Note: the PDK is modified. The flow below ran on IHP SG13G2 with a modified .lib file, in which the cells' delays, pin capacitances and power were randomly rescaled. The results are therefore not those of the original IHP SG13G2. The other PDK files (.lef, .gds, wire RC) are unchanged.

**src/rtl/pipeline_hazard_controller_if.sv**
```systemverilog
// Hazard-controller bundle: decode/execute/memory status in, stall/flush/redirect out.
// Optional PIPELINE_PERF_COUNTERS_EN adds the three event counters.
interface pipeline_hazard_controller_if #(
  parameter int NUM_STAGES     = 5,
  parameter int PC_WIDTH       = 32,
  parameter int REG_ADDR_WIDTH = 5
);
  logic [REG_ADDR_WIDTH-1:0] id_rs1_addr;
  logic [REG_ADDR_WIDTH-1:0] id_rs2_addr;
  logic                      id_rs1_used;
  logic                      id_rs2_used;
  logic [REG_ADDR_WIDTH-1:0] ex_rd_addr;
  logic                      ex_wr_en;
  logic                      ex_is_load;
  logic                      muldiv_start;
  logic                      muldiv_done;
  logic                      br_mispredict;
  logic [PC_WIDTH-1:0]       br_target;
  logic                      mem_wait;
  logic [NUM_STAGES-1:0]     stall;
  logic [NUM_STAGES-1:0]     flush;
  logic                      irreg_pc_valid;
  logic [PC_WIDTH-1:0]       irreg_pc;
  logic                      muldiv_clear;
  logic                      muldiv_busy;
`ifdef PIPELINE_PERF_COUNTERS_EN
  logic [31:0]               mispredict_count;
  logic [31:0]               stall_cycle_count;
  logic [31:0]               muldiv_abort_count;
`endif

  modport master (
    output id_rs1_addr, id_rs2_addr, id_rs1_used, id_rs2_used,
    output ex_rd_addr, ex_wr_en, ex_is_load,
    output muldiv_start, muldiv_done, br_mispredict, br_target, mem_wait,
    input  stall, flush, irreg_pc_valid, irreg_pc, muldiv_clear, muldiv_busy
`ifdef PIPELINE_PERF_COUNTERS_EN
    , input mispredict_count, stall_cycle_count, muldiv_abort_count
`endif
  );

  modport slave (
    input  id_rs1_addr, id_rs2_addr, id_rs1_used, id_rs2_used,
    input  ex_rd_addr, ex_wr_en, ex_is_load,
    input  muldiv_start, muldiv_done, br_mispredict, br_target, mem_wait,
    output stall, flush, irreg_pc_valid, irreg_pc, muldiv_clear, muldiv_busy
`ifdef PIPELINE_PERF_COUNTERS_EN
    , output mispredict_count, stall_cycle_count, muldiv_abort_count
`endif
  );
endinterface

```
**src/rtl/pipeline_hazard_controller.sv**
```systemverilog
// N-stage in-order pipeline hazard controller: stall/flush vectors, fetch redirect, mul/div tracking FSM.
// Optional event counters are compiled in with PIPELINE_PERF_COUNTERS_EN.
module pipeline_hazard_controller #(
  parameter int NUM_STAGES     = 5,
  parameter int EX_STAGE       = 2,
  parameter int PC_WIDTH       = 32,
  parameter int REG_ADDR_WIDTH = 5,
  parameter int MULDIV_TIMEOUT = 40
) (
  input logic                       clk,
  input logic                       rst,
  pipeline_hazard_controller_if.slave hz
);
  localparam int CNT_W = $clog2(MULDIV_TIMEOUT + 1);
  localparam logic [CNT_W-1:0] CNT_TMO = CNT_W'(MULDIV_TIMEOUT);

  typedef enum logic {IDLE, BUSY} state_e;

  state_e                state_q, state_d;
  logic [CNT_W-1:0]      cnt_q, cnt_d;
  logic [NUM_STAGES-1:0] stall_c, flush_c;
  logic                  irv_c, clear_c;
  logic [PC_WIDTH-1:0]   irpc_c;
  logic                  load_use, md_timeout, md_term;

  // Stage masks relative to execute and writeback.
  logic [NUM_STAGES-1:0] upto_ex_m, before_ex_m, after_ex_m, ex_m, mem_hold_m, wb_m;
  for (genvar gi = 0; gi < NUM_STAGES; gi++) begin : g_mask
    assign upto_ex_m[gi]   = (gi <= EX_STAGE);
    assign before_ex_m[gi] = (gi < EX_STAGE);
    assign ex_m[gi]        = (gi == EX_STAGE);
    assign after_ex_m[gi]  = (gi == EX_STAGE + 1);
    assign mem_hold_m[gi]  = (gi < NUM_STAGES - 1);
    assign wb_m[gi]        = (gi == NUM_STAGES - 1);
  end

  assign load_use = hz.ex_is_load && hz.ex_wr_en && (hz.ex_rd_addr != '0) &&
                    ((hz.id_rs1_used && (hz.id_rs1_addr == hz.ex_rd_addr)) ||
                     (hz.id_rs2_used && (hz.id_rs2_addr == hz.ex_rd_addr)));
  assign md_timeout = (state_q == BUSY) && !hz.muldiv_done && (cnt_q == CNT_TMO);
  assign md_term    = ((state_q == IDLE) && hz.muldiv_start) ||
                      ((state_q == BUSY) && !hz.muldiv_done && !md_timeout);

  always_comb begin
    state_d = state_q;
    cnt_d   = cnt_q;
    stall_c = '0;
    flush_c = '0;
    irv_c   = 1'b0;
    irpc_c  = '0;
    clear_c = 1'b0;
    if (rst) begin
      flush_c = '1;
      clear_c = 1'b1;
    end else if (hz.mem_wait) begin
      stall_c = mem_hold_m;
      flush_c = wb_m;
    end else if (hz.br_mispredict) begin
      flush_c = upto_ex_m;
      irv_c   = 1'b1;
      irpc_c  = hz.br_target;
      if (state_q == BUSY) begin
        clear_c = 1'b1;
        state_d = IDLE;
        cnt_d   = '0;
      end
    end else begin
      if (state_q == IDLE) begin
        if (hz.muldiv_start) begin
          state_d = BUSY;
          cnt_d   = CNT_W'(1);
        end
      end else if (hz.muldiv_done) begin
        state_d = IDLE;
        cnt_d   = '0;
      end else if (md_timeout) begin
        clear_c = 1'b1;
        state_d = IDLE;
        cnt_d   = '0;
      end else if (cnt_q != '1) begin
        cnt_d = cnt_q + CNT_W'(1);
      end
      // Mul/div occupancy outranks a load-use bubble.
      if (md_term) begin
        stall_c = upto_ex_m;
        flush_c = after_ex_m;
      end else if (load_use) begin
        stall_c = before_ex_m;
        flush_c = ex_m;
      end
    end
  end

  always_ff @(posedge clk) begin
    if (rst) begin
      state_q <= IDLE;
      cnt_q   <= '0;
    end else begin
      state_q <= state_d;
      cnt_q   <= cnt_d;
    end
  end

  assign hz.stall          = stall_c;
  assign hz.flush          = flush_c;
  assign hz.irreg_pc_valid = irv_c;
  assign hz.irreg_pc       = irpc_c;
  assign hz.muldiv_clear   = clear_c;
  assign hz.muldiv_busy    = (state_q == BUSY) && !rst;

`ifdef PIPELINE_PERF_COUNTERS_EN
  logic [31:0] mis_cnt_q, stall_cnt_q, abort_cnt_q;
  logic        mis_evt, abort_evt;

  assign mis_evt   = !rst && !hz.mem_wait && hz.br_mispredict;
  assign abort_evt = !rst && !hz.mem_wait && !hz.br_mispredict && md_timeout;

  always_ff @(posedge clk) begin
    if (rst) begin
      mis_cnt_q   <= '0;
      stall_cnt_q <= '0;
      abort_cnt_q <= '0;
    end else begin
      if (mis_evt && (mis_cnt_q != '1))      mis_cnt_q   <= mis_cnt_q + 32'd1;
      if (stall_c[0] && (stall_cnt_q != '1)) stall_cnt_q <= stall_cnt_q + 32'd1;
      if (abort_evt && (abort_cnt_q != '1))  abort_cnt_q <= abort_cnt_q + 32'd1;
    end
  end

  assign hz.mispredict_count   = mis_cnt_q;
  assign hz.stall_cycle_count  = stall_cnt_q;
  assign hz.muldiv_abort_count = abort_cnt_q;
`endif
endmodule

```
**src/flat_wrapper.sv**
```systemverilog
// flat-port wrapper written by rule: the top's interface ports become plain ports
module pipeline_hazard_controller_flat 
#(
  parameter int NUM_STAGES     = 5,
  parameter int EX_STAGE       = 2,
  parameter int PC_WIDTH       = 32,
  parameter int REG_ADDR_WIDTH = 5,
  parameter int MULDIV_TIMEOUT = 40
)
  (clk, rst, hz_id_rs1_addr, hz_id_rs2_addr, hz_id_rs1_used, hz_id_rs2_used, hz_ex_rd_addr, hz_ex_wr_en, hz_ex_is_load, hz_muldiv_start, hz_muldiv_done, hz_br_mispredict, hz_br_target, hz_mem_wait, hz_stall, hz_flush, hz_irreg_pc_valid, hz_irreg_pc, hz_muldiv_clear, hz_muldiv_busy);
  pipeline_hazard_controller_if #(.NUM_STAGES(NUM_STAGES), .PC_WIDTH(PC_WIDTH), .REG_ADDR_WIDTH(REG_ADDR_WIDTH)) hz_i ();
  input logic clk;
  input logic rst;
  input wire logic [$bits(hz_i.id_rs1_addr)-1:0] hz_id_rs1_addr;
  input wire logic [$bits(hz_i.id_rs2_addr)-1:0] hz_id_rs2_addr;
  input wire logic [$bits(hz_i.id_rs1_used)-1:0] hz_id_rs1_used;
  input wire logic [$bits(hz_i.id_rs2_used)-1:0] hz_id_rs2_used;
  input wire logic [$bits(hz_i.ex_rd_addr)-1:0] hz_ex_rd_addr;
  input wire logic [$bits(hz_i.ex_wr_en)-1:0] hz_ex_wr_en;
  input wire logic [$bits(hz_i.ex_is_load)-1:0] hz_ex_is_load;
  input wire logic [$bits(hz_i.muldiv_start)-1:0] hz_muldiv_start;
  input wire logic [$bits(hz_i.muldiv_done)-1:0] hz_muldiv_done;
  input wire logic [$bits(hz_i.br_mispredict)-1:0] hz_br_mispredict;
  input wire logic [$bits(hz_i.br_target)-1:0] hz_br_target;
  input wire logic [$bits(hz_i.mem_wait)-1:0] hz_mem_wait;
  output wire logic [$bits(hz_i.stall)-1:0] hz_stall;
  output wire logic [$bits(hz_i.flush)-1:0] hz_flush;
  output wire logic [$bits(hz_i.irreg_pc_valid)-1:0] hz_irreg_pc_valid;
  output wire logic [$bits(hz_i.irreg_pc)-1:0] hz_irreg_pc;
  output wire logic [$bits(hz_i.muldiv_clear)-1:0] hz_muldiv_clear;
  output wire logic [$bits(hz_i.muldiv_busy)-1:0] hz_muldiv_busy;
  assign hz_i.id_rs1_addr = hz_id_rs1_addr;
  assign hz_i.id_rs2_addr = hz_id_rs2_addr;
  assign hz_i.id_rs1_used = hz_id_rs1_used;
  assign hz_i.id_rs2_used = hz_id_rs2_used;
  assign hz_i.ex_rd_addr = hz_ex_rd_addr;
  assign hz_i.ex_wr_en = hz_ex_wr_en;
  assign hz_i.ex_is_load = hz_ex_is_load;
  assign hz_i.muldiv_start = hz_muldiv_start;
  assign hz_i.muldiv_done = hz_muldiv_done;
  assign hz_i.br_mispredict = hz_br_mispredict;
  assign hz_i.br_target = hz_br_target;
  assign hz_i.mem_wait = hz_mem_wait;
  assign hz_stall = hz_i.stall;
  assign hz_flush = hz_i.flush;
  assign hz_irreg_pc_valid = hz_i.irreg_pc_valid;
  assign hz_irreg_pc = hz_i.irreg_pc;
  assign hz_muldiv_clear = hz_i.muldiv_clear;
  assign hz_muldiv_busy = hz_i.muldiv_busy;
  pipeline_hazard_controller #(.NUM_STAGES(NUM_STAGES), .EX_STAGE(EX_STAGE), .PC_WIDTH(PC_WIDTH), .REG_ADDR_WIDTH(REG_ADDR_WIDTH), .MULDIV_TIMEOUT(MULDIV_TIMEOUT)) u_core (.clk(clk), .rst(rst), .hz(hz_i));
endmodule
```
**config.mk**
```make
export PLATFORM = ihp-sg13g2
export DESIGN_NAME = pipeline_hazard_controller_flat
export DESIGN_NICKNAME = d
export VERILOG_FILES = /design/src/rtl/pipeline_hazard_controller_if.sv /design/src/rtl/pipeline_hazard_controller.sv /design/src/flat_wrapper.sv
export SDC_FILE = /design/constraint.sdc
export NUM_CORES = 1
export LEC_CHECK = 0
export BUFFER_PORTS_ARGS = -buffer_cell sg13g2_buf_2
export CAP_MARGIN = 40
export CORE_MARGIN = 20
export CORE_UTILIZATION = 35
export CTS_BUF_LIST = sg13g2_buf_16
export CTS_CLUSTER_DIAMETER = 30
export CTS_CLUSTER_SIZE = 6
export DETAILED_ROUTE_END_ITERATION = 8
export GPL_ROUTABILITY_DRIVEN = 0
export LIB_FILES = /design/modified/sg13g2_stdcell_typ_1p20V_25C.lib
export PLACE_DENSITY = 0.8
export REMOVE_ABC_BUFFERS = 1
export SETUP_SLACK_MARGIN = 0.4
export SYNTH_ARGS = -nofsm -noshare
export SYNTH_HDL_FRONTEND = slang
export SYNTH_SLANG_ARGS = --single-unit
export TNS_END_PERCENT = 1
```
**constraint.sdc**
```tcl
create_clock -name clk -period 0.9 [get_ports clk]
set_input_delay 0.045 -clock clk [delete_from_list [all_inputs] [get_ports clk]]
set_output_delay 0.045 -clock clk [all_outputs]
set_load 0.02 [all_outputs]
```
**ihp-sg13g2_excerpts/config.mk**
```make
# Some lines of ihp-sg13g2/config.mk
# The design's config.mk overrides what is set with ?=.
export DONT_USE_CELLS += \
sg13g2_lgcp_1 \
sg13g2_sighold \
sg13g2_slgcp_1 \
sg13g2_dfrbp_2
export MIN_ROUTING_LAYER    ?= Metal2
export MAX_ROUTING_LAYER    ?= Metal5
```
**ihp-sg13g2_excerpts/tech.lef**
```lef
# Some lines of ihp-sg13g2/lef/sg13g2_tech.lef
LAYER Metal2
  TYPE ROUTING ;
  DIRECTION VERTICAL ;
  PITCH 0.48 ;
  WIDTH 0.20 ;
END Metal2
LAYER Metal3
  TYPE ROUTING ;
  DIRECTION HORIZONTAL ;
  PITCH 0.42 ;
  WIDTH 0.20 ;
END Metal3
LAYER Metal4
  TYPE ROUTING ;
  DIRECTION VERTICAL ;
  PITCH 0.48 ;
  WIDTH 0.20 ;
END Metal4
LAYER Metal5
  TYPE ROUTING ;
  DIRECTION HORIZONTAL ;
  PITCH 0.42 ;
  WIDTH 0.20 ;
END Metal5
# Some lines of ihp-sg13g2/lef/sg13g2_stdcell.lef
SITE CoreSite
  CLASS CORE ;
  SIZE 0.48 BY 3.78 ;
END CoreSite
```
**ihp-sg13g2_excerpts/setRC.tcl**
```tcl
# Some lines of ihp-sg13g2/setRC.tcl
# Resistance in kohm and capacitance in pF, per um of wire. Final timing uses extracted values instead.
set_layer_rc -layer Metal2 -resistance 2.53519E-03 -capacitance 1.69121E-04
set_layer_rc -layer Metal3 -resistance 1.54329E-03 -capacitance 1.82832E-04
set_layer_rc -layer Metal4 -resistance 6.31424E-04 -capacitance 1.66454E-04
set_layer_rc -layer Metal5 -resistance 6.84051E-04 -capacitance 8.57431E-05
set_wire_rc -signal -resistance 2.07259E-03 -capacitance 1.73072E-04
set_wire_rc -clock -resistance 2.48603E-03 -capacitance 1.44812E-04
```
**ihp-sg13g2_excerpts/modified/cells.lib**
```liberty
/* Modified .lib (not the original IHP SG13G2 values) */
/* Excerpt of the modified library that the flow read. It holds, for a selection of cell families,
   the type with the most instances after synthesis (run 1). It also covers part of the worst setup
   path after synthesis (run 1). Some of that path's arcs have their delay table, with only the
   index points near the path's slews and loads. Of an arc's conditions, only those that set its
   delay on the path are kept. The other tables are samples, cut to their first index points. Other
   cells, attributes and tables are omitted. */
/* /design/modified/sg13g2_stdcell_typ_1p20V_25C.lib (modified) */
library (sg13g2_stdcell_typ_1p20V_25C) {
  delay_model : table_lookup;
  capacitive_load_unit (1,pf);
  leakage_power_unit : "1pW";
  time_unit : "1ns";
  voltage_unit : "1V";
  nom_voltage : 1.2;
  power_lut_template (POWER_7x7ds1) {
    variable_1 : input_transition_time;
    variable_2 : total_output_net_capacitance;
  }
  lu_table_template (TIMING_DELAY_7x7ds1) {
    variable_1 : input_net_transition;
    variable_2 : total_output_net_capacitance;
  }
  power_lut_template (passive_POWER_7x1ds1) {
    variable_1 : input_transition_time;
  }
  cell (sg13g2_a21o_1) {
    area : 12.7008;
    pin (X) {
      direction : "output";
      function : "((A1*A2)+B1)";
      timing () {
        related_pin : "A2";
        timing_sense : positive_unate;
        timing_type : combinational;
        when : "!B1";
        cell_fall (TIMING_DELAY_7x7ds1) {
          index_1 ("0.0186, 0.0966");
          index_2 ("0.001, 0.0234");
          values ( \
            "0.0925088, 0.15183", \
            "0.12126, 0.181187" \
          );
        }
      }
    }
    pin (A1) {
      direction : "input";
      capacitance : 0.002473;
      rise_capacitance : 0.00246608;
      fall_capacitance : 0.00247992;
    }
    pin (A2) {
      direction : "input";
      capacitance : 0.00255468;
      rise_capacitance : 0.00259476;
      fall_capacitance : 0.00251458;
    }
    pin (B1) {
      direction : "input";
      capacitance : 0.00239478;
      rise_capacitance : 0.00245332;
      fall_capacitance : 0.00233625;
    }
  }
  cell (sg13g2_a21oi_1) {
    area : 9.072;
    cell_leakage_power : 176.295;
    pin (Y) {
      direction : "output";
      function : "!((A1*A2)+B1)";
    }
    pin (A1) {
      direction : "input";
      capacitance : 0.00274267;
      rise_capacitance : 0.00271719;
      fall_capacitance : 0.00276815;
    }
    pin (A2) {
      direction : "input";
      capacitance : 0.00277504;
      rise_capacitance : 0.0028172;
      fall_capacitance : 0.00273288;
    }
    pin (B1) {
      direction : "input";
      capacitance : 0.00261924;
      rise_capacitance : 0.00268341;
      fall_capacitance : 0.00255509;
    }
  }
  cell (sg13g2_and2_1) {
    area : 9.072;
    cell_leakage_power : 159.628;
    pin (X) {
      direction : "output";
      function : "(A*B)";
      timing () {
        related_pin : "A";
        timing_sense : positive_unate;
        timing_type : combinational;
        cell_rise (TIMING_DELAY_7x7ds1) {
          index_1 ("0.0186, 0.0966, 0.174");
          index_2 ("0.001, 0.0234, 0.039");
          values ( \
            "0.0371266, 0.0756459, 0.10012", \
            "0.0551528, 0.0942172, 0.118648", \
            "0.0669822, 0.106509, 0.131067" \
          );
        }
      }
      internal_power () {
        related_pin : "B";
        rise_power (POWER_7x7ds1) {
          index_1 ("0.0186, 0.0966");
          index_2 ("0.001, 0.0234");
          values ( \
            "0.00985339, 0.0103609", \
            "0.00954252, 0.00999682" \
          );
        }
      }
    }
    pin (A) {
      direction : "input";
      capacitance : 0.00277139;
      rise_capacitance : 0.00277336;
      fall_capacitance : 0.00276941;
    }
    pin (B) {
      direction : "input";
      capacitance : 0.00276437;
      rise_capacitance : 0.00282256;
      fall_capacitance : 0.00270619;
    }
  }
  cell (sg13g2_buf_1) {
    area : 7.2576;
    cell_leakage_power : 150.031;
    pin (X) {
      direction : "output";
      function : "A";
      timing () {
        related_pin : "A";
        timing_sense : positive_unate;
        timing_type : combinational;
        cell_fall (TIMING_DELAY_7x7ds1) {
          index_1 ("0.0186, 0.0966");
          index_2 ("0.001, 0.0234");
          values ( \
            "0.0289841, 0.0593401", \
            "0.0470147, 0.0781748" \
          );
        }
      }
    }
    pin (A) {
      direction : "input";
      capacitance : 0.00228602;
      rise_capacitance : 0.00231566;
      fall_capacitance : 0.00225639;
    }
  }
  cell (sg13g2_dfrbpq_1) {
    area : 48.9888;
    cell_leakage_power : 444.149;
    pin (Q) {
      direction : "output";
      function : "IQ";
      timing () {
        related_pin : "CLK";
        timing_sense : non_unate;
        timing_type : rising_edge;
        cell_fall (TIMING_DELAY_7x7ds1) {
          index_1 ("0.0186, 0.0966");
          index_2 ("0.001, 0.0234");
          values ( \
            "0.092571, 0.125471", \
            "0.115136, 0.148112" \
          );
        }
      }
    }
    pin (CLK) {
      direction : "input";
      capacitance : 0.00229883;
      rise_capacitance : 0.00246456;
      fall_capacitance : 0.00210549;
      internal_power () {
        rise_power (passive_POWER_7x1ds1) {
          index_1 ("0.0186, 0.0966, 0.174");
          values ( \
            "0.0218727, 0.0211078, 0.0211601" \
          );
        }
      }
    }
    pin (D) {
      direction : "input";
      capacitance : 0.00117828;
      rise_capacitance : 0.00116991;
      fall_capacitance : 0.00118667;
    }
    pin (RESET_B) {
      direction : "input";
      capacitance : 0.00422193;
      rise_capacitance : 0.00423017;
      fall_capacitance : 0.00421506;
    }
    ff (IQ,IQN) {
      clear : "RESET_B'";
      clocked_on : "CLK";
      next_state : "D";
    }
  }
  cell (sg13g2_inv_1) {
    area : 5.4432;
    cell_leakage_power : 49.7725;
    pin (Y) {
      direction : "output";
      function : "!(A)";
      timing () {
        related_pin : "A";
        timing_sense : negative_unate;
        timing_type : combinational;
        cell_rise (TIMING_DELAY_7x7ds1) {
          index_1 ("0.0186, 0.0966, 0.174");
          index_2 ("0.001, 0.0234");
          values ( \
            "0.0123388, 0.0509381", \
            "0.0239, 0.0764274", \
            "0.0296756, 0.096618" \
          );
        }
      }
    }
    pin (A) {
      direction : "input";
      capacitance : 0.00240866;
      rise_capacitance : 0.00245213;
      fall_capacitance : 0.0023652;
    }
  }
  cell (sg13g2_nand3_1) {
    area : 9.072;
    cell_leakage_power : 83.6974;
    pin (Y) {
      direction : "output";
      function : "!(A*B*C)";
      timing () {
        related_pin : "C";
        timing_sense : negative_unate;
        timing_type : combinational;
        cell_fall (TIMING_DELAY_7x7ds1) {
          index_1 ("0.0186, 0.0966, 0.174");
          index_2 ("0.001, 0.0234");
          values ( \
            "0.0325761, 0.109732", \
            "0.047249, 0.127545", \
            "0.0569367, 0.142604" \
          );
        }
      }
    }
    pin (A) {
      direction : "input";
      capacitance : 0.00293737;
      rise_capacitance : 0.00297405;
      fall_capacitance : 0.00290068;
    }
    pin (B) {
      direction : "input";
      capacitance : 0.00306968;
      rise_capacitance : 0.00317721;
      fall_capacitance : 0.00296215;
    }
    pin (C) {
      direction : "input";
      capacitance : 0.00303875;
      rise_capacitance : 0.00316226;
      fall_capacitance : 0.00291525;
    }
  }
  cell (sg13g2_nor2_1) {
    area : 7.2576;
    cell_leakage_power : 68.8265;
    pin (Y) {
      direction : "output";
      function : "!(A+B)";
    }
    pin (A) {
      direction : "input";
      capacitance : 0.00282783;
      rise_capacitance : 0.00280133;
      fall_capacitance : 0.00285434;
    }
    pin (B) {
      direction : "input";
      capacitance : 0.00271473;
      rise_capacitance : 0.00278328;
      fall_capacitance : 0.00264617;
    }
  }
  cell (sg13g2_nor4_2) {
    area : 21.7728;
    pin (Y) {
      direction : "output";
      function : "!(A+B+C+D)";
      timing () {
        related_pin : "B";
        timing_sense : negative_unate;
        timing_type : combinational;
        cell_rise (TIMING_DELAY_7x7ds1) {
          index_1 ("0.0186, 0.0966");
          index_2 ("0.001, 0.0468");
          values ( \
            "0.0755454, 0.270658", \
            "0.0935581, 0.289615" \
          );
        }
      }
    }
    pin (A) {
      direction : "input";
      capacitance : 0.00535576;
      rise_capacitance : 0.00529389;
      fall_capacitance : 0.00541762;
    }
    pin (B) {
      direction : "input";
      capacitance : 0.00531696;
      rise_capacitance : 0.00530082;
      fall_capacitance : 0.00533309;
    }
    pin (C) {
      direction : "input";
      capacitance : 0.00527502;
      rise_capacitance : 0.00530114;
      fall_capacitance : 0.00524889;
    }
    pin (D) {
      direction : "input";
      capacitance : 0.00514659;
      rise_capacitance : 0.00531837;
      fall_capacitance : 0.00497481;
    }
  }
  cell (sg13g2_o21ai_1) {
    area : 9.072;
    cell_leakage_power : 184.894;
    pin (Y) {
      direction : "output";
      function : "!((A1+A2)*B1)";
      timing () {
        related_pin : "B1";
        timing_sense : negative_unate;
        timing_type : combinational;
        when : "(!A1 * A2)";
        cell_fall (TIMING_DELAY_7x7ds1) {
          index_1 ("0.0966, 0.174");
          index_2 ("0.001, 0.0234");
          values ( \
            "0.0292517, 0.0939958", \
            "0.0355432, 0.113235" \
          );
        }
      }
    }
    pin (A1) {
      direction : "input";
      capacitance : 0.00387728;
      rise_capacitance : 0.00398381;
      fall_capacitance : 0.00377076;
    }
    pin (A2) {
      direction : "input";
      capacitance : 0.00384169;
      rise_capacitance : 0.00405667;
      fall_capacitance : 0.00362671;
    }
    pin (B1) {
      direction : "input";
      capacitance : 0.00369107;
      rise_capacitance : 0.00379456;
      fall_capacitance : 0.00358759;
    }
  }
  cell (sg13g2_or3_1) {
    area : 12.7008;
    cell_leakage_power : 204.831;
    pin (X) {
      direction : "output";
      function : "(A+B+C)";
      timing () {
        related_pin : "A";
        timing_sense : positive_unate;
        timing_type : combinational;
        cell_rise (TIMING_DELAY_7x7ds1) {
          index_1 ("0.0186, 0.0966, 0.174");
          index_2 ("0.001, 0.0234");
          values ( \
            "0.0561641, 0.115011", \
            "0.0917345, 0.150925", \
            "0.115918, 0.176058" \
          );
        }
      }
    }
    pin (A) {
      direction : "input";
      capacitance : 0.0022051;
      rise_capacitance : 0.00221409;
      fall_capacitance : 0.00219611;
    }
    pin (B) {
      direction : "input";
      capacitance : 0.00214849;
      rise_capacitance : 0.00217972;
      fall_capacitance : 0.00211725;
    }
    pin (C) {
      direction : "input";
      capacitance : 0.00204262;
      rise_capacitance : 0.00212448;
      fall_capacitance : 0.00196076;
    }
  }
  cell (sg13g2_tiehi) {
    area : 7.2576;
    cell_leakage_power : 83.0345;
    pin (L_HI) {
      direction : "output";
      function : "1";
    }
  }
  cell (sg13g2_xor2_1) {
    area : 14.5152;
    cell_leakage_power : 304.948;
    pin (X) {
      direction : "output";
      function : "(A^B)";
      timing () {
        related_pin : "A";
        timing_sense : non_unate;
        timing_type : combinational;
        cell_rise (TIMING_DELAY_7x7ds1) {
          index_1 ("0.0186, 0.0966");
          index_2 ("0.001, 0.0234");
          values ( \
            "0.0534408, 0.173507", \
            "0.079479, 0.203628" \
          );
        }
      }
      internal_power () {
        related_pin : "B";
        rise_power (POWER_7x7ds1) {
          index_1 ("0.0186, 0.0966, 0.174");
          index_2 ("0.001, 0.0234, 0.039");
          values ( \
            "0.0131361, 0.0123621, 0.011962", \
            "0.0118479, 0.0117453, 0.0114867", \
            "0.0115602, 0.0115993, 0.0114096" \
          );
        }
      }
    }
    pin (A) {
      direction : "input";
      capacitance : 0.00614744;
      rise_capacitance : 0.00622061;
      fall_capacitance : 0.00607426;
    }
    pin (B) {
      direction : "input";
      capacitance : 0.0054951;
      rise_capacitance : 0.00558194;
      fall_capacitance : 0.00540826;
    }
  }
}
```
(results with the modified .lib)
[Use of the excerpt's cells after synthesis (run 1)]
Instances and area
  and2_1: count 36, area of all instances 326.6 um2
  o21ai_1: count 11, area of all instances 99.8 um2
  nor2_1: count 11, area of all instances 79.8 um2
  xor2_1: count 8, area of all instances 116.1 um2
  a21oi_1: count 8, area of all instances 72.6 um2
  dfrbpq_1: count 7, area of all instances 342.9 um2
  buf_1: count 6, area of all instances 43.5 um2
  nand3_1: count 5, area of all instances 45.4 um2
  inv_1: count 5, area of all instances 27.2 um2
  a21o_1: count 3, area of all instances 38.1 um2
  nor4_2: count 1, area of all instances 21.8 um2
  or3_1: count 1, area of all instances 12.7 um2
  tiehi: count 1, area of all instances 7.3 um2
  types not in the excerpt (16): count 27, area of all instances 283.0 um2
  total: count 130, area of all instances 1516.8 um2

[Worst setup path after synthesis (run 1), arc by arc]
No wires, ideal clock.
Start of the path
  path type: flip-flop to output port
  clock arrival at the launching flip-flop: 0.0000 ns
Arcs
  dfrbpq_1: timing arc CLK -> Q, edge in and out rise -> fall, input slew 0.0000 ns, load 0.0212 pF, arc delay 0.1168 ns
  nor4_2: timing arc B -> Y, edge in and out fall -> rise, input slew 0.0434 ns, load 0.0060 pF, arc delay 0.1025 ns
  nand3_1: timing arc C -> Y, edge in and out rise -> fall, input slew 0.0804 ns, load 0.0063 pF, arc delay 0.0629 ns
  a22oi_1: timing arc B1 -> Y, edge in and out fall -> rise, input slew 0.0454 ns, load 0.0079 pF, arc delay 0.1002 ns
  o21ai_1: timing arc B1 -> Y, edge in and out rise -> fall, input slew 0.0997 ns, load 0.0025 pF, arc delay 0.0339 ns
  a21o_1: timing arc A2 -> X, edge in and out fall -> fall, input slew 0.0242 ns, load 0.0223 pF, arc delay 0.1509 ns
  buf_1: timing arc A -> X, edge in and out fall -> fall, input slew 0.0765 ns, load 0.0200 pF, arc delay 0.0686 ns
At the end point
  data arrival time: 0.6359 ns
  required time: 0.8550 ns
  path slack: 0.2191 ns

(results with the modified .lib)
==> results.json, run 1 <==
{
  "crit-reg2reg-launch": "u_core.cnt_q[0]$_SDFFE_PP0P_",
  "insertion_delay_ns": 0.06,
  "cp-end-kind": "output pin",
  "vias_per_cell": 4.844,
  "ios": 102,
  "num_rows": 16,
  "synth_area_per_cell_um2": 11.67,
  "drtAntennaViolNets": 0,
  "cts_tree": "built",
  "r2r_end": "u_core.cnt_q[1]$_SDFFE_PP0P_",
  "synthCells": 130,
  "place_hpwl_mm": 5.316,
  "p_leak_nw": 137.8,
  "num_vias": 1182,
  "max_freq_mhz": 1363,
  "synth_ff_type": "dfrbpq_1",
  "path_clk_slew_ns": 0.01,
  "period_share_pct": 81.52,
  "grt_max_degree": 9,
  "final_nets": 302,
  "antenna_found_initial": 0,
  "skew_ns": 0.0007933,
  "dieArea_mm2": 0.01120,
  "timing.hold.ws_ns": 0.09210,
  "taps": 0,
  "io_buffers": 100,
  "synth-seq-cells": 7,
  "core_mm2": 0.003948,
  "syn_to_final_growth_pct": 75.00,
  "outcome": "complete, no violations",
  "drv_slew": 0,
  "grt_pass1_vias": 1221,
  "drv_cap": 0,
  "htreeDepth": 1,
  "drive_gt1_share_pct": 46.31,
  "required_ns": 0.85,
  "drv_fanout": 0,
  "hold_buffers": 0,
  "die_w_um": 105.8,
  "seq_area_frac_synth_pct": 22.61,
  "grt_overflow": 0,
  "finalSetupTns_ns": 0,
  "netlist_area_mm2": 0.001517,
  "p_per_area_mw_per_mm2": 769.2,
  "hold_viol_final": 0,
  "synth.distinct_cells": 29,
  "grt_usage_pct": 7.618,
  "hold_end": "u_core.state_q$_SDFFE_PP0N_",
  "grt_setup_unrepaired": "yes",
  "worst_slew_pin_slew_ns": 0.1669,
  "yosys.area.top_type_share_pct": 22.61,
  "synth_common_cells": "and2_1 (36), nor2_1 (11), o21ai_1 (11), a21oi_1 (8), xor2_1 (8)",
  "firstDrtPassIters": 4,
  "setup_violations": 0,
  "rr_worst_depth": 5,
  "hp-class": "in2reg",
  "antenna_cells": 0,
  "arrival_ns": 0.69,
  "cts_num_sinks": 7,
  "root_buffer": "buf_16",
  "cp-start-kind": "register",
  "worst_slack_ns": 0.1663,
  "max_slew_margin_pct": 93.34,
  "initial_core_util_pct": 38.42,
  "cts_buffer_depth": 2,
  "synth.most_common_cell": "and2_1",
  "synth_area_leader_cell": "dfrbpq_1",
  "hold_depth": 3,
  "drc": 0,
  "ir_worst_vdd_v": 0.005121,
  "totalWireLength_mm": 6.063,
  "yosys_warnings": 1,
  "worstSetupPathType": "reg2out",
  "initialDrtViolationCount": 33,
  "synth_area_leaders": "dfrbpq_1 (23%), and2_1 (22%), xor2_1 (7.7%), o21ai_1 (6.6%), nor2_1 (5.3%)",
  "preCtsSetupSlack_ns": 0.1879,
  "grt_pass1_wl_mm": 8.704,
  "min_from": "hz_mem_wait",
  "r2r_setup_slack_ns": 0.26,
  "period_minus_slack_ns": 0.7337,
  "cts_buffers": 3,
  "die_height_um": 105.8,
  "crit_fanout": 3,
  "routedWlPerCell_um": 24.85
}
[where the power goes]
part	internal [mW]	switching (mW)	total (mW)
sequential	0.853	0.00409	0.857
combinational	0.216	0.151	0.368
clock	0.690	0.127	0.817
[repair_timing]
| action | in CTS | in global routing |
|---|---|---|
| setup buffers | 4 | 2 |
| pin swaps | 4 | 2 |
| setup endpoints to repair | 46 | 46 |
| gates resized for setup | 2 | 0 |
[kinds of logic (layout without fill, tap and decap cells)]
| logic type | after synthesis | in the layout | synth area share, % |
|---|---|---|---|
| AO/OA/AOI/OAI | 26 | 26 | 17.22 |
| buffers and inverters | 13 | 121 | 6.101 |
| XOR/XNOR | 10 | 10 | 9.570 |
| flip-flops | 7 | 7 | 22.61 |
| other | 2 | 8 | 0.9570 |
| AND/OR/NAND/NOR | 72 | 72 | 43.54 |
[per-stage QoR]
stage	instances	total power, mW	instance area, µm²	utilization (%)
2_1_floorplan	129	1.012	1502	-
3_3_place_gp	234	1.217	2464	62.41
3_5_place_dp	234	1.220	2464	62.41
4_1_cts	242	2.043	2640	66.87
5_1_grt	244	2.093	2654	67.23
6_report	244	2.042	2654	67.23
[worst max-delay path by stage]
stage	start	to
after floorplan	rst	hz_irreg_pc[0]
after global placement	u_core.cnt_q[0]$_SDFFE_PP0P_	hz_flush[2]
after detailed placement	u_core.cnt_q[0]$_SDFFE_PP0P_	hz_stall[2]
after CTS	u_core.cnt_q[4]$_SDFFE_PP0P_	hz_flush[2]
after global routing	u_core.cnt_q[2]$_SDFFE_PP0P_	hz_flush[2]
final	u_core.cnt_q[2]$_SDFFE_PP0P_	hz_flush[2]
[sequential cells by signal, summed over array words and instances, names as in the netlist]
name and count:
u_core.cnt_q 6, u_core.state_q 1
[critical path: stages, from the launching register on]
cell and delay, ns:
dfrbpq_2 0.11, nor4_2 0.12, nand3_1 0.07, a22oi_1 0.07
buf_2 0.05, nor2b_1 0.06, a21o_1 0.09, buf_2 0.05
[layout make-up]
type / count / area, µm²
multi-input combinational: 108 / 1067
clock buffer: 3 / 136.1
tie: 8 / 58.06
sequential: 7 / 346.6
clock inverter: 1 / 5.443
timing repair buffer: 111 / 1007
inverter: 6 / 34.47
fill: 221 / 1294
[routing by layer]
layer | GRT usage [%] | vias up | wire length, µm
Metal1 | - | 654 | -
Metal2 | 17.25 | 504 | 2782
Metal3 | 13.62 | 24 | 3151
Metal4 | 0 | 0 | 129
Metal5 | 0 | - | 0
[layout by cell type, fill, tap and decap left out]
cell,instances
nand3_1,5
or2_2,1
nor3_1,2
nor2b_1,3
dfrbpq_1,5
tiehi,7
xnor2_1,2
a21oi_2,1
nor4_2,1
nor4_1,4
buf_16,3
a22oi_1,2
and3_1,1
o21ai_1,11
buf_8,1
nand2_1,4
a221oi_1,1
nand4_1,1
and3_2,1
inv_2,1
nand2b_1,1
buf_1,8
tielo,1
a21oi_1,8
nor2_1,11
inv_1,6
buf_2,102
or3_1,1
xor2_1,8
dfrbpq_2,2
a21o_1,3
and2_1,36
(Power assumes the default switching activity.)
==> run 2: changes to the inputs <==
==> constraint.sdc (replaced) <==
create_clock -name clk -period 0.8 [get_ports clk]
set_input_delay 0.04 -clock clk [delete_from_list [all_inputs] [get_ports clk]]
set_output_delay 0.04 -clock clk [all_outputs]
set_load 0.02 [all_outputs]
(results with the modified .lib)
==> run 2 against run 1 <==
Sequential power up 13%. Wire length grew 3.4%. Clock power increased by 12%. Via count up 3.6%. Utilization rose by 0.32 points. Register-to-register slack lost 0.13 ns. Critical path depth increased by 2. First-iteration DRC count is 67% higher. Power is 12% higher. Sequential cell count unchanged. Highest routed layer unchanged.
==> results.json, run 2 (synthesized netlist as in run 1, its figures left out) <==
{
  "initialDrtViolationCount": 55,
  "top_register": "u_core.cnt_q",
  "wl_metal3_mm": 3.153,
  "combinationalPowerShare_pct": 18.1,
  "drv_fanout": 0,
  "clockPowerShare_pct": 39.8,
  "taps": 0,
  "drv_slew": 0,
  "timing.hold.ws_ns": 0.08641,
  "final_core_utilization_pct": 67.56,
  "cts_buffers": 3,
  "wirelength_metal2_mm": 2.884,
  "arrival_ns": 0.69,
  "post_dp_cell_area_mm2": 0.002460,
  "layout.cells.most_common": "buf_2",
  "period_share_pct": 91.73,
  "finalSetupTns_ns": 0,
  "grt_max_degree": 9,
  "ios": 102,
  "final_cell_mix": "buf_2 (101), and2_1 (36), buf_1 (14)",
  "htreeDepth": 1,
  "num_rows": 16,
  "antenna_cells": 0,
  "reg_top3": "u_core.cnt_q: 6 flops, u_core.state_q: 1 flops",
  "dieArea_mm2": 0.01120,
  "drv_cap": 0,
  "io_buffers": 100,
  "switchingPower_mw": 0.3113,
  "drc": 0,
  "crit_path_top_delay_cell": "dfrbpq_2",
  "place_hpwl_mm": 5.374,
  "path_common_cell": "buf_1",
  "nFillCells": 216,
  "num_vias": 1225,
  "grt_setup_unrepaired": "yes",
  "grt_pass1_vias": 1293,
  "intPower_mw": 1.979,
  "max_stage_delay_ns": 0.11,
  "root_buffer": "buf_16",
  "hp-class": "in2reg",
  "insertion_delay_ns": 0.06,
  "skew_ns": 0.0007492,
  "stdcell_area_mm2": 0.002667,
  "p_leak_nw": 135.7,
  "syn_to_final_growth_pct": 75.84,
  "cts_tree": "built",
  "die_w_um": 105.8,
  "hold_buffers": 0,
  "totalWireLength_mm": 6.269,
  "firstDrtPassIters": 4,
  "grt_pass1_wl_mm": 9.064,
  "crit_fanout": 4,
  "routedWlPerCell_um": 25.28,
  "required_ns": 0.76,
  "p_per_area_mw_per_mm2": 858.7,
  "max_freq_mhz": 1363,
  "setup_violations": 0,
  "final_nets": 306,
  "worstSetupPathType": "reg2out",
  "worst_slew_pin_slew_ns": 0.1985,
  "grt_overflow": 0,
  "vias_per_cell": 4.940,
  "p_seq_share_pct": 42.2,
  "grt_usage_pct": 7.817,
  "cp-start-kind": "register",
  "outcome": "complete, no violations",
  "ir_worst_vdd_v": 0.005045,
  "cts_buffer_depth": 2,
  "max_slew_margin_pct": 92.08,
  "drive_gt1_share_pct": 45.16,
  "path_clk_slew_ns": 0.01,
  "cts_num_sinks": 7,
  "crit_chain": "nor4_2 -> nand3_1 -> buf_1 -> buf_1 -> buf_1 -> buf_1 -> o21ai_1 -> a21o_1 -> buf_2",
  "period_minus_slack_ns": 0.7338,
  "hold_viol_final": 0,
  "core_mm2": 0.003948,
  "wl_metal4_um": 231,
  "drtAntennaViolNets": 0,
  "largest_reg_flops": 6,
  "die_height_um": 105.8,
  "antenna_found_initial": 0,
  "cp-end-kind": "output pin",
  "swShare_pct": 13.59,
  "initial_core_util_pct": 38.42
}
run 2: changes by cell type in the layout (fill, tap and decap cells not counted), sizes merged:
cell and delta:
buf +4
run 2: area by class of cell:
cell class / instances / area (µm²) / area share [%]
clock buffer: 3 / 136.1 / 5.102
timing repair buffer: 115 / 1018 / 38.16
sequential: 7 / 348.4 / 13.06
tie: 8 / 58.06 / 2.177
clock inverter: 1 / 5.443 / 0.2041
multi-input combinational: 108 / 1067 / 40.00
inverter: 6 / 34.47 / 1.293
run 2: worst paths after layout:
path | endpoint | cells past startpoint | slack (ns) | start
worst min-delay path | u_core.state_q$_SDFFE_PP0N_ | 3 | 0.09 | hz_mem_wait
worst min register to register | u_core.cnt_q[2]$_SDFFE_PP0P_ | 2 | 0.20 | u_core.cnt_q[2]$_SDFFE_PP0P_
worst max register to register | u_core.cnt_q[2]$_SDFFE_PP0P_ | 6 | 0.13 | u_core.cnt_q[0]$_SDFFE_PP0P_
worst max-delay path | hz_muldiv_clear | 9 | 0.07 | u_core.cnt_q[0]$_SDFFE_PP0P_
run 2: routing by layer:
layer	GRT usage [%]	vias to the layer above	share of wire (%)
Metal1	-	663	-
Metal2	17.74	517	46
Metal3	13.95	45	50
Metal4	0	0	3.7
Metal5	0	-	0
run 2: timing repair:
action	in CTS	in global routing
pin swaps	4	1
gates cloned	0	0
gates resized for setup	2	1
setup buffers	6	2
endpoints found under the setup margin	46	47
hold endpoints to repair	0	0
run 2: power by group through the flow:
stage,Sequential (mW),Combinational (mW),Clock (mW)
detailed placement,0.967,0.402,0
CTS,0.965,0.405,0.915
global route,0.966,0.442,0.944
finish,0.965,0.414,0.911
floorplan,0.966,0.172,0
global placement,0.966,0.399,0
run 2: per-stage QoR:
step	power, mW	setup WS (ns)	std cells
2_1_floorplan	1.138	-0.04123	129
5_1_grt	2.351	0.01916	248
3_5_place_dp	1.368	0.09426	236
3_3_place_gp	1.366	0.1145	236
4_1_cts	2.285	0.09826	246
6_report	2.290	0.06617	248
run 2: worst max-delay path, delay by kind of cell (launching register included):
family                 cells  cell delay (ns)
AO/OA/AOI/OAI              2             0.13
buffers and inverters      5             0.20
flip-flops                 1             0.11
AND/OR/NAND/NOR            2             0.18
==> run 3: changes to the inputs <==
--- a/config.mk
+++ b/config.mk
@@ -5,17 +5,16 @@
 export SDC_FILE = /design/constraint.sdc
 export NUM_CORES = 1
 export LEC_CHECK = 0
-export BUFFER_PORTS_ARGS = -buffer_cell sg13g2_buf_2
 export CAP_MARGIN = 40
 export CORE_MARGIN = 20
 export CORE_UTILIZATION = 35
-export CTS_BUF_LIST = sg13g2_buf_16
 export CTS_CLUSTER_DIAMETER = 30
 export CTS_CLUSTER_SIZE = 6
 export DETAILED_ROUTE_END_ITERATION = 8
+export DONT_BUFFER_PORTS = 1
 export GPL_ROUTABILITY_DRIVEN = 0
 export LIB_FILES = /design/modified/sg13g2_stdcell_typ_1p20V_25C.lib
-export PLACE_DENSITY = 0.8
+export PLACE_DENSITY = 0.53
 export REMOVE_ABC_BUFFERS = 1
 export SETUP_SLACK_MARGIN = 0.4
 export SYNTH_ARGS = -nofsm -noshare
(results with the modified .lib)
==> run 3 against run 2 <==
Worst hold slack worse by 0.067 ns. Register-to-register slack worse by 0.06 ns. Setup slack better by 0.0052 ns. Critical path depth up 3. Sequential cell count unchanged. Largest power group unchanged. Global-route usage down 1.9 points. First-iteration DRC count unchanged. Wire length down 21%. Clock power down 79%. Cell count down 37%. Utilization down 22 points. Via count down 27%. Critical path type is now reg2reg.
==> results.json, run 3 (synthesized netlist as in run 1, its figures left out) <==
{
  "max_slew_margin_pct": 88.30,
  "ir_worst_vdd_v": 0.009399,
  "grt_max_degree": 10,
  "power_mw": 1.415,
  "wirelength_metal2_mm": 2.720,
  "die_w_um": 105.8,
  "root_buffer": "buf_2",
  "worst_slew_pin_slew_ns": 0.2934,
  "period_minus_slack_ns": 0.7286,
  "worstSetupPathType": "reg2reg",
  "drc": 0,
  "drtAntennaViolNets": 0,
  "stdcell_area_mm2": 0.001796,
  "core_mm2": 0.003948,
  "cp-end-kind": "register",
  "outcome": "complete, no violations",
  "taps": 0,
  "wl_metal3_mm": 2.178,
  "top_register": "u_core.cnt_q",
  "final_cell_mix": "and2_1 (36), buf_1 (16), o21ai_1 (11)",
  "setup_violations": 0,
  "drv_slew": 0,
  "r2r_end": "u_core.cnt_q[5]$_SDFFE_PP0P_",
  "antenna_cells": 0,
  "hold_viol_final": 0,
  "vias_per_cell": 5.750,
  "drv_cap": 0,
  "initial_core_util_pct": 38.42,
  "endpoint": "u_core.cnt_q[5]$_SDFFE_PP0P_",
  "wl_metal4_um": 40,
  "dieArea_mm2": 0.01120,
  "initialDrtViolationCount": 55,
  "grt_setup_unrepaired": "yes",
  "crit-reg2reg-launch": "u_core.cnt_q[0]$_SDFFE_PP0P_",
  "syn_to_final_growth_pct": 18.42,
  "totalWireLength_mm": 4.939,
  "crit_path_top_delay_cell": "dfrbpq_2",
  "preCtsSetupSlack_ns": 0.08327,
  "ios": 102,
  "final_nets": 214,
  "cts_tree": "built",
  "post_dp_cell_area_mm2": 0.001553,
  "timing.hold.ws_ns": 0.01893,
  "final_core_utilization_pct": 45.50,
  "largest_reg_flops": 6,
  "crit_fanout": 3,
  "grt_pass1_wl_mm": 6.969,
  "num_rows": 16,
  "num_vias": 897,
  "drive_gt1_share_pct": 15.38,
  "place_hpwl_mm": 4.183,
  "hold_depth": 2,
  "period_share_pct": 91.08,
  "crit_chain": "nor4_2 -> buf_1 -> buf_1 -> buf_1 -> buf_1 -> buf_1 -> buf_1 -> buf_1 -> and3_2 -> nor2_2 -> o21ai_1 -> a21oi_1",
  "startpoint": "u_core.cnt_q[0]$_SDFFE_PP0P_",
  "cts_num_sinks": 7,
  "insertion_delay_ns": 0.08,
  "rr_worst_depth": 12,
  "min_from": "hz_mem_wait",
  "worst_slack_ns": 0.07140,
  "required_ns": 0.81,
  "p_per_area_mw_per_mm2": 787.6,
  "antenna_found_initial": 0,
  "layout.cells.most_common": "and2_1",
  "cts_buffers": 3,
  "arrival_ns": 0.74,
  "firstDrtPassIters": 4,
  "hp-class": "in2reg",
  "dp_cells": 136,
  "layoutNonFillerInstCount": 156,
  "grt_pass1_vias": 936,
  "reg_top3": "u_core.cnt_q: 6 flops, u_core.state_q: 1 flops",
  "cts_buffer_depth": 2,
  "die_height_um": 105.8,
  "htreeDepth": 1,
  "drv_fanout": 0,
  "io_buffers": 0,
  "path_common_cell": "buf_1",
  "grt_overflow": 0,
  "skew_ns": 0.005254,
  "grt_usage_pct": 5.906,
  "routedWlPerCell_um": 31.66,
  "max_stage_delay_ns": 0.11,
  "r2r_setup_slack_ns": 0.07,
  "path_clk_slew_ns": 0.03,
  "finalSetupTns_ns": 0,
  "p_leak_nw": 193.0,
  "max_freq_mhz": 1372,
  "cp-start-kind": "register"
}
-- run 3: cell types whose count changed in the layout (fill, tap and decap cells not counted), moves of 3 or more --
cell | previous run | this run
buf_2 | 101 | 5
nor2_1 | 11 | 8
nor2_2 | 0 | 3
dlygate4sd3_1 | 0 | 3
buf_16 | 3 | 0
-- run 3: worst min path at each step --
stage | to | slack (ns)
floorplan | u_core.cnt_q[1]$_SDFFE_PP0P_ | 0.08
global placement | u_core.cnt_q[5]$_SDFFE_PP0P_ | 0.08
detailed placement | u_core.cnt_q[2]$_SDFFE_PP0P_ | 0.08
CTS | u_core.cnt_q[1]$_SDFFE_PP0P_ | 0.006
global route | u_core.state_q$_SDFFE_PP0N_ | 0.01
finish | u_core.state_q$_SDFFE_PP0N_ | 0.02
-- run 3: layout make-up --
class,count,area (µm²)
Sequential cell,7,346.6
Clock buffer,3,27.22
Clock inverter,1,5.443
Timing Repair Buffer,23,221.4
Multi-Input combinational cell,108,1103
Fill cell,263,2152
Inverter,6,34.47
Tie cell,8,58.06
-- run 3: repair_timing --
action,4_1_cts,5_1_grt
setup buffers,13,0
hold endpoints to repair,3,1
resized for setup,6,11
pin swaps,5,19
endpoints found under the setup margin,47,47
hold buffers,2,1
cloned,0,0
-- run 3: where the power goes --
part,switching [mW],internal [mW]
clock,0.0820,0.112
combinational,0.129,0.130
sequential,0.00368,0.957
-- run 3: metal layers --
layer / track usage (%) / vias up / share of wire, %
Metal4: 0 / 0 / 0.81
Metal2: 14.99 / 409 / 55
Metal5: 0 / - / 0
Metal1: - / 478 / -
Metal3: 9.355 / 10 / 44
-- run 3: critical path, delay by kind of cell (launching register included) --
kind,cells,cell delay [ns]
buffers and inverters,7,0.23
and+or+nand+nor,3,0.20
DFF,1,0.11
AOI/OAI and AO/OA,2,0.11
